$ cat src/rtl/param_pkg.sv
`default_nettype none
// ============================================================================
// Module : param_pkg
// Brief  : Parameter-set layout, reset defaults and commit FSM states shared
//          by the parameter selector, commit controller and display.
// Rev    : 1.0  initial release
// ============================================================================
package param_pkg;

  localparam int SCALE_CHOICE_W = 2;
  localparam int SCALE_COLOR_W  = 3;
  localparam int MAG_SCALE_W    = 2;

  typedef struct packed {
    logic [SCALE_CHOICE_W-1:0] scale_choice;
    logic [SCALE_COLOR_W-1:0]  scale_color;
    logic [MAG_SCALE_W-1:0]    mag_scale;
    logic                      color;
    logic                      live;
  } param_set_t;

  localparam int         PARAM_SET_W = $bits(param_set_t);
  localparam param_set_t PARAM_RST   = '0;

  typedef enum logic [1:0] {
    IDLE    = 2'd0,
    PENDING = 2'd1,
    FLUSH   = 2'd2,
    SETTLE  = 2'd3
  } commit_state_t;

  // Display mode and musical scale change the FFT/tuner bin layout.
  function automatic logic needs_flush(input param_set_t a, input param_set_t b);
    return (a.live != b.live) || (a.scale_choice != b.scale_choice);
  endfunction

endpackage
`default_nettype wire

$ cat src/rtl/frame_counter.sv
`default_nettype none
// ============================================================================
// Module : frame_counter
// Brief  : Counts vblank ticks with synchronous clear; hit_o flags the tick
//          that brings the count to terminal_i.
// Rev    : 1.0  initial release
// ============================================================================
module frame_counter #(
  parameter int CNT_W = 8
) (
  input  logic             clk,
  input  logic             rst_n,
  input  logic             clr_i,
  input  logic             tick_i,
  input  logic [CNT_W-1:0] terminal_i,
  output logic             hit_o
);

  logic [CNT_W-1:0] count_q, count_d;

  always_comb begin
    count_d = count_q;
    if (clr_i)       count_d = '0;
    else if (tick_i) count_d = count_q + 1'b1;
  end

  always_ff @(posedge clk or negedge rst_n) begin
    if (!rst_n) count_q <= '0;
    else        count_q <= count_d;
  end

  assign hit_o = !clr_i && tick_i && ((count_q + 1'b1) == terminal_i);

endmodule
`default_nettype wire

$ cat src/rtl/param_commit_ctrl.sv
`default_nettype none
// ============================================================================
// Module : param_commit_ctrl
// Brief  : Applies staged display parameters atomically at vblank, flushes
//          the FFT pipeline when needed and rate-limits commits.
//          Optional: PARAM_COMMIT_STATS_EN adds commit/flush counters.
// Rev    : 1.0  initial release
// ============================================================================
module param_commit_ctrl
  import param_pkg::*;
#(
  parameter int SETTLE_FRAMES = 2,
  parameter int FLUSH_TIMEOUT = 65535,
  parameter int TO_W          = 16
) (
  input  logic       clk_65mhz,
  input  logic       rst_n,
  input  logic [1:0] stg_scale_choice,
  input  logic [2:0] stg_scale_color,
  input  logic [1:0] stg_mag_scale,
  input  logic       stg_color,
  input  logic       stg_live,
  input  logic       vblank_start,
  input  logic       fft_flush_ack,
  output logic [1:0] act_scale_choice,
  output logic [2:0] act_scale_color,
  output logic [1:0] act_mag_scale,
  output logic       act_color,
  output logic       act_live,
  output logic       commit_pulse,
  output logic       fft_flush_req,
  output logic       pending,
  output logic       flush_err
`ifdef PARAM_COMMIT_STATS_EN
  ,
  output logic [7:0] commit_count,
  output logic [7:0] flush_count
`endif
);

  localparam int              FC_W        = (SETTLE_FRAMES < 2) ? 1 : $clog2(SETTLE_FRAMES + 1);
  localparam logic [FC_W-1:0] SETTLE_TERM = FC_W'(SETTLE_FRAMES);
  localparam logic [TO_W:0]   TO_LIMIT    = (TO_W + 1)'(FLUSH_TIMEOUT);

  commit_state_t   state_q, state_d;
  param_set_t      stg, act_q, act_d;
  logic            commit_q, commit_d;
  logic            err_q, err_d;
  logic [TO_W-1:0] to_q, to_d;
  logic            diff, flush_class, to_expired, settle_hit;
  logic            commit_ev, flush_entry, timeout_ev;

  assign stg         = {stg_scale_choice, stg_scale_color, stg_mag_scale, stg_color, stg_live};
  assign diff        = (stg != act_q);
  assign flush_class = needs_flush(stg, act_q);
  assign to_expired  = (({1'b0, to_q} + 1'b1) >= TO_LIMIT);

  frame_counter #(.CNT_W(FC_W)) u_settle_cnt (
    .clk        (clk_65mhz),
    .rst_n      (rst_n),
    .clr_i      (state_q != SETTLE),
    .tick_i     (vblank_start && (state_q == SETTLE)),
    .terminal_i (SETTLE_TERM),
    .hit_o      (settle_hit)
  );

  always_ff @(posedge clk_65mhz or negedge rst_n) begin
    if (!rst_n) state_q <= IDLE;
    else        state_q <= state_d;
  end

  always_comb begin
    state_d     = state_q;
    commit_ev   = 1'b0;
    flush_entry = 1'b0;
    timeout_ev  = 1'b0;
    case (state_q)
      IDLE:    if (diff) state_d = PENDING;
      PENDING: begin
        if (!diff) begin
          state_d = IDLE;
        end else if (vblank_start) begin
          commit_ev = 1'b1;
          if (flush_class) begin
            flush_entry = 1'b1;
            state_d     = FLUSH;
          end else begin
            state_d = SETTLE;
          end
        end
      end
      // Ack has priority over a coincident timeout.
      FLUSH: begin
        if (fft_flush_ack) begin
          state_d = SETTLE;
        end else if (to_expired) begin
          timeout_ev = 1'b1;
          state_d    = SETTLE;
        end
      end
      SETTLE:  if ((SETTLE_FRAMES == 0) || settle_hit) state_d = IDLE;
      default: state_d = IDLE;
    endcase
  end

  always_comb begin
    pending       = (state_q == PENDING);
    fft_flush_req = (state_q == FLUSH);
  end

  always_comb begin
    act_d    = commit_ev ? stg : act_q;
    commit_d = commit_ev;
    err_d    = err_q | timeout_ev;
    to_d     = (state_q == FLUSH) ? (to_q + 1'b1) : '0;
  end

  always_ff @(posedge clk_65mhz or negedge rst_n) begin
    if (!rst_n) begin
      act_q    <= PARAM_RST;
      commit_q <= 1'b0;
      err_q    <= 1'b0;
      to_q     <= '0;
    end else begin
      act_q    <= act_d;
      commit_q <= commit_d;
      err_q    <= err_d;
      to_q     <= to_d;
    end
  end

  assign act_scale_choice = act_q.scale_choice;
  assign act_scale_color  = act_q.scale_color;
  assign act_mag_scale    = act_q.mag_scale;
  assign act_color        = act_q.color;
  assign act_live         = act_q.live;
  assign commit_pulse     = commit_q;
  assign flush_err        = err_q;

`ifdef PARAM_COMMIT_STATS_EN
  logic [7:0] commit_cnt_q, flush_cnt_q;

  always_ff @(posedge clk_65mhz or negedge rst_n) begin
    if (!rst_n) begin
      commit_cnt_q <= '0;
      flush_cnt_q  <= '0;
    end else begin
      if (commit_q && (commit_cnt_q != 8'hFF))   commit_cnt_q <= commit_cnt_q + 8'd1;
      if (flush_entry && (flush_cnt_q != 8'hFF)) flush_cnt_q  <= flush_cnt_q + 8'd1;
    end
  end

  assign commit_count = commit_cnt_q;
  assign flush_count  = flush_cnt_q;
`endif

endmodule
`default_nettype wire

$ cat config.mk
export PLATFORM = asap7
export DESIGN_NAME = param_commit_ctrl
export DESIGN_NICKNAME = d
export VERILOG_FILES = /design/src/rtl/param_pkg.sv /design/src/rtl/frame_counter.sv /design/src/rtl/param_commit_ctrl.sv
export SDC_FILE = /design/constraint.sdc
export NUM_CORES = 1
export LEC_CHECK = 0
export BUFFER_PORTS_ARGS = -buffer_cell BUFx4_ASAP7_75t_R
export CORE_MARGIN = 1.2
export CORE_UTILIZATION = 41
export CORNER = TC
export DETAILED_ROUTE_END_ITERATION = 8
export GPL_ROUTABILITY_DRIVEN = 0
export PLACE_DENSITY = 0.61
export SLEW_MARGIN = 20
export SYNTH_ARGS = -nofsm -noshare
export SYNTH_HDL_FRONTEND = slang
export SYNTH_SLANG_ARGS = --single-unit
export TNS_END_PERCENT = 30
$ cat constraint.sdc
# times in ps, capacitances in fF
create_clock -name clk_65mhz -period 720 [get_ports clk_65mhz]
set_clock_uncertainty 5 [all_clocks]
set_input_delay 144 -clock clk_65mhz [delete_from_list [all_inputs] [get_ports clk_65mhz]]
set_output_delay 144 -clock clk_65mhz [all_outputs]
set_load 2 [all_outputs]
==> impl_metrics.py, run 1 <==
metrics = {
    "clocking": {
        "ctsResizeCount": 0,
        "numCtsBuffers": 5,
        "cts_tree": "built",
        "clk_pin_slew_ps": 33,
        "cts-root-buf": "BUFx2",
        "clk_latency_ps": 52,
        "clk_path_buf_depth": 2,
        "cts_setup_buffers": 0,
        "postCtsHoldBufs": 0,
        "numClockSinks": 31,
        "htree_levels": 2,
    },
    "floorplanning": {
        "start_util_pct": 43.9,
        "num_rows": 27,
        "die_area_um2": 102,
        "die_h_um": 10.1,
        "core_um2": 55.5,
        "io_pins": 26,
        "fp.dieW_um": 10.1,
    },
    "timing": {
        "relSlewSlack_pct": 48.3,
        "fin_crit_sh_pct": 57.2,
        "finalWorstPathRequiredPeriod_ps": 412,
        "fin_tns_setup_ps": 0,
        "finalHoldViolCount": 0,
        "finalWorstSetupSlack_ps": 308,
        "setup_viol": 0,
        "drv_slew": 0,
        "rsz0062_at_grt": "false",
        "max_clock_freq_ghz": 2.43,
        "holdWs_ps": 49.1,
        "tightest_slew_ps": 165,
    },
    "drt": {
        "wl_um": 429,
        "vias": 1592,
        "dr.pass1.iters": 3,
        "wl_per_cell_um": 1.57,
        "vias_per_cell": 5.83,
        "drc_errors": 0,
        "drtAntennaViolNets": 0,
        "drt_iter0_markers": 18,
    },
    "flow_run": {
        "maxCapViolations": 0,
    },
    "finish": {
        "final_core_util_pct": 54.3,
        "fillCellCount": 312,
        "drive_above_1_share_pct": 29.7,
        "n_antenna_cell": 0,
        "layout.nets": 231,
        "areaGrowthSynthToFinish_pct": 23.8,
        "fin_cells": 273,
        "postLayoutCellArea_um2": 30.2,
    },
    "synthesis": {
        "yosysSeqAreaShare_pct": 48.2,
        "ys_seq_elements": 31,
        "post_synth_instance_area_um2": 24.4,
        "syn_inst": 162,
        "synth_area_per_cell_um2": 0.150,
        "ys_warn_count": 1,
        "synth_cell_type_count": 23,
    },
    "global_routing": {
        "grtUsageTotal_pct": 5.45,
        "grt_max_degree": 32,
        "grt_pass1_vias": 1588,
        "grt_pass1_wl_um": 706,
        "grt_overflow_total": 0,
    },
    "outcome": {
        "outcome": "completed",
    },
    "critical_path": {
        "end_kind": "primary output",
        "slowest_stage": "DFFASRHQNx1",
        "crit_chain": "INVx1, AND2x2, BUFx4",
        "cp.arrival_ps": 263,
        "crit_type": "register to primary output",
        "crit_fanout": 13,
        "timing.reg2reg.setup_slack_ps": 347,
        "critPathMaxStageDelay_ps": 91,
        "worstSetupStartpointType": "register",
        "cp_data_required_time_ps": 571,
    },
    "placement": {
        "pre_cts_slack_ps": 288,
        "hpwl_um": 324,
        "portBuffers": 25,
        "place_area_um2": 29.3,
        "dpl.cell_count": 265,
    },
    "power": {
        "power_mw": 0.187,
        "pwr_density_cell_nw_per_um2": 6210,
        "peakVddDrop_uv": 1270,
        "p_leak_nw": 19.5,
    },
    "min_path": {
        "hold_class": "register to register",
    },
}
[worst paths after layout]
check	from	endpoint	cells after the start
min reg2reg	flush_err	flush_err	1
max in group asynchronous	rst_n	act_scale_color[1]	1
min in group asynchronous	rst_n	to_q[14]	1
min	flush_err	flush_err	1
max	state_q[1]	fft_flush_req	3
max reg2reg	to_q[0]	flush_err	6
[state kept, by name, summed over array words and instances, names as in the netlist]
name	count
u_settle_cnt.count_q	2
to_q	16
state_q	2
commit_pulse	1
act_scale_choice	2
act_color	1
act_scale_color	3
act_mag_scale	2
act_live	1
flush_err	1
[Yosys cell counts]
| cell | instances | area share [%] |
|---|---|---|
| AO21x1 | 9 | 3.2 |
| DFFASRHQNx1 | 31 | 48 |
| TIEHIx1 | 1 | 0.18 |
| OA211x2 | 1 | 0.48 |
| OR2x2 | 3 | 1.1 |
| XNOR2x2 | 11 | 7.2 |
| OR3x1 | 9 | 3.2 |
| XOR2x2 | 4 | 2.6 |
| AND2x2 | 7 | 2.5 |
| OR4x1 | 5 | 2.1 |
| BUFx3 | 1 | 0.36 |
| AND3x1 | 13 | 4.7 |
| OR5x1 | 7 | 3.4 |
| NOR2x1 | 10 | 3.6 |
| BUFx2 | 5 | 1.5 |
| NAND2x1 | 12 | 4.3 |
| OAI21x1 | 4 | 1.9 |
| NOR3x1 | 3 | 2.0 |
| AO32x1 | 1 | 0.48 |
| XNOR2x1 | 1 | 0.72 |
| INVx1 | 18 | 3.2 |
| OA21x2 | 5 | 2.1 |
| OA31x2 | 1 | 0.90 |
[logic make-up after synthesis]
group / count (synthesis) / synth area share [%]
DFF: 31 / 48.2
and+or+nand+nor: 69 / 26.8
buffers and inverters: 24 / 5.09
AOI/OAI and AO/OA: 21 / 9.10
other: 1 / 0.180
xor gates and xnor gates: 16 / 10.6
[worst max-delay path, delay by kind of cell, from the launching register on]
kind                   cells  cell delay, ps
DFF                        1              91
buffers and inverters      2              73
and+or+nand+nor            1              44
[area by class of cell]
cell class	count	area, um2	area share (%)
Sequential cell	31	11.8	39.0
Multi-Input combinational cell	106	11.3	37.6
Timing Repair Buffer	25	2.55	8.46
Tap cell	54	1.57	5.22
Tie cell	31	1.36	4.49
Inverter	18	0.787	2.61
Clock buffer	7	0.744	2.46
Clock inverter	1	0.0729	0.242
[cells in the final DEF, fill, tap and decap left out, drive strengths merged]
master,count
BUF,32
DFFASRHQN,31
TIEHI,31
INV,19
AND3,13
NAND2,12
XNOR2,12
NOR2,10
OR3,9
AO21,9
AND2,7
OR5,7
OR4,5
OA21,5
OAI21,4
XOR2,4
OR2,3
NOR3,3
OA31,1
AO32,1
OA211,1
[metal layers]
layer / GRT usage, % / routed length, um / vias to the layer above
M1: - / - / 620
M2: 10.8 / 159 / 882
M3: 11.2 / 220 / 69
M4: 2.54 / 34 / 21
M5: 2.01 / 15 / 0
M6: 0 / 0 / 0
M7: 0 / 0 / -
[power by group]
part | internal (mW) | switching [mW] | leakage (nW)
Clock | 0.0180 | 0.0181 | 0.964
Combinational | 0.0475 | 0.0352 | 13.7
Sequential | 0.0540 | 0.0143 | 4.85
Total | 0.120 | 0.0677 | 19.5
Note: power is estimated with default switching activity, not from simulation.
==> run 2: changes to the inputs <==
- clock period: 720 -> 390 ps (I/O delays scaled with it)
==> run 2 against run 1 <==
First-iteration DRC count shrank 11%. Register-to-register slack lost 310 ps. Worst setup slack lost 270 ps. Cell count grew 2.2%. Total power grew 88%. Worst hold slack lost 22 ps. Combinational power grew 94%. Count of clock-buffer cells in the layout is the same. Sequential share of layout area shrank 0.74 points. Via count grew 4.9%. Clock power grew 84%.
==> impl_metrics.py, run 2 (synthesis results as in run 1) <==
metrics = {
    "clocking": {
        "numClockSinks": 31,
        "cts-root-buf": "BUFx2",
        "numCtsBuffers": 5,
        "cts_setup_buffers": 0,
        "clk_latency_ps": 52,
        "cts_tree": "built",
        "clk_path_buf_depth": 2,
        "clk_pin_slew_ps": 33,
        "ctsResizeCount": 0,
        "postCtsHoldBufs": 0,
        "htree_levels": 2,
    },
    "placement": {
        "hpwl_um": 333,
        "portBuffers": 25,
        "place_area_um2": 29.9,
    },
    "power": {
        "p_leak_nw": 20.8,
        "peakVddDrop_uv": 2250,
        "pwr_density_cell_nw_per_um2": 11400,
    },
    "global_routing": {
        "grt_max_degree": 32,
        "grt_pass1_vias": 1680,
        "grt_overflow_total": 0,
        "grt_pass1_wl_um": 725,
        "grtUsageTotal_pct": 5.57,
    },
    "drt": {
        "vias_per_cell": 5.99,
        "dr_wl_m4_um": 37,
        "drtAntennaViolNets": 0,
        "drt_iter0_markers": 16,
        "wl_per_cell_um": 1.55,
        "vias": 1670,
        "dr.pass1.iters": 4,
        "wl_um": 432,
        "wl_m3_um": 217,
        "drc_errors": 0,
        "wl_m2_um": 162,
    },
    "finish": {
        "layout.nets": 237,
        "fillCellCount": 313,
        "postLayoutCellArea_um2": 30.7,
        "top_register": "to_q",
        "layout_common_cells": "DFFASRHQNx1 (31), TIEHIx1 (31), BUFx4 (25)",
        "drive_above_1_share_pct": 31.6,
        "n_antenna_cell": 0,
        "final_core_util_pct": 55.4,
        "areaGrowthSynthToFinish_pct": 26.2,
        "largest_register_ffs": 16,
    },
    "critical_path": {
        "crit_type": "register to register",
        "end_kind": "register",
        "cp.arrival_ps": 378,
        "cp_data_required_time_ps": 419,
        "worstSetupStartpointType": "register",
        "crit_fanout": 7,
    },
    "timing": {
        "fin_crit_sh_pct": 89.5,
        "fin_tns_setup_ps": 0,
        "holdWs_ps": 26.8,
        "drv_slew": 0,
        "rsz0062_at_grt": "false",
        "max_clock_freq_ghz": 2.87,
        "relSlewSlack_pct": 76.2,
        "setup_viol": 0,
        "finalWorstPathRequiredPeriod_ps": 349,
        "finalHoldViolCount": 0,
        "tightest_slew_ps": 76.1,
    },
    "floorplanning": {
        "fp.dieW_um": 10.1,
        "start_util_pct": 43.9,
        "io_pins": 26,
        "die_area_um2": 102,
        "core_um2": 55.5,
        "die_h_um": 10.1,
        "num_rows": 27,
    },
    "outcome": {
        "outcome": "completed",
    },
    "flow_run": {
        "maxCapViolations": 0,
    },
    "min_path": {
        "hold_class": "primary input to async pin",
    },
}
-- run 2: final timing paths --
| path | startpoint | to | slack, ps | cells past startpoint |
|---|---|---|---|---|
| min reg2reg | flush_err | flush_err | 49 | 1 |
| min | rst_n | to_q[14] | 27 | 1 |
| max reg2reg | to_q[3] | flush_err | 41 | 6 |
| min in group clk_65mhz | stg_scale_color[0] | act_scale_color[0] | 47 | 2 |
| max | to_q[3] | flush_err | 41 | 6 |
| max in group asynchronous | rst_n | to_q[4] | 323 | 1 |
-- run 2: layer usage --
layer / part of all wire, % / track usage [%] / vias up
M6: 0 / 0 / 0
M7: 0 / 0 / -
M4: 8.6 / 2.82 / 17
M1: - / - / 632
M3: 50 / 11.6 / 74
M5: 3.5 / 1.76 / 0
M2: 38 / 10.9 / 947
-- run 2: final cells by class --
type / count / area (um2) / area share [%]
Tie cell: 31 / 1.36 / 4.41
Timing Repair Buffer: 31 / 3.13 / 10.2
Sequential cell: 31 / 11.8 / 38.2
Tap cell: 54 / 1.57 / 5.12
Inverter: 18 / 0.787 / 2.56
Clock inverter: 1 / 0.0729 / 0.237
Clock buffer: 7 / 0.744 / 2.42
Multi-Input combinational cell: 106 / 11.3 / 36.8
-- run 2: critical path: stages (launching register included) --
cell	delay, ps
DFFASRHQNx1	75
OR5x1	69
OR5x1	64
XNOR2x1	30
OR5x1	53
AO21x1	26
NAND2x1	11
-- run 2: power by group --
part           switching, mW  leakage [nW]  internal, mW
clock network         0.0330         0.964        0.0333
logic                 0.0695          15.0        0.0915
registers             0.0242          4.85        0.0998
total                  0.127          20.8         0.224
-- run 2: through the flow --
step | setup slack [ps] | std cells | power (mW)
6_report | 41.0 | 279 | 0.351
5_1_grt | 27.9 | 279 | 0.366
4_1_cts | 40.5 | 279 | 0.354
3_5_place_dp | 41.4 | 271 | 0.288
3_3_place_gp | 43.0 | 271 | 0.286
2_1_floorplan | 35.8 | 192 | 0.239
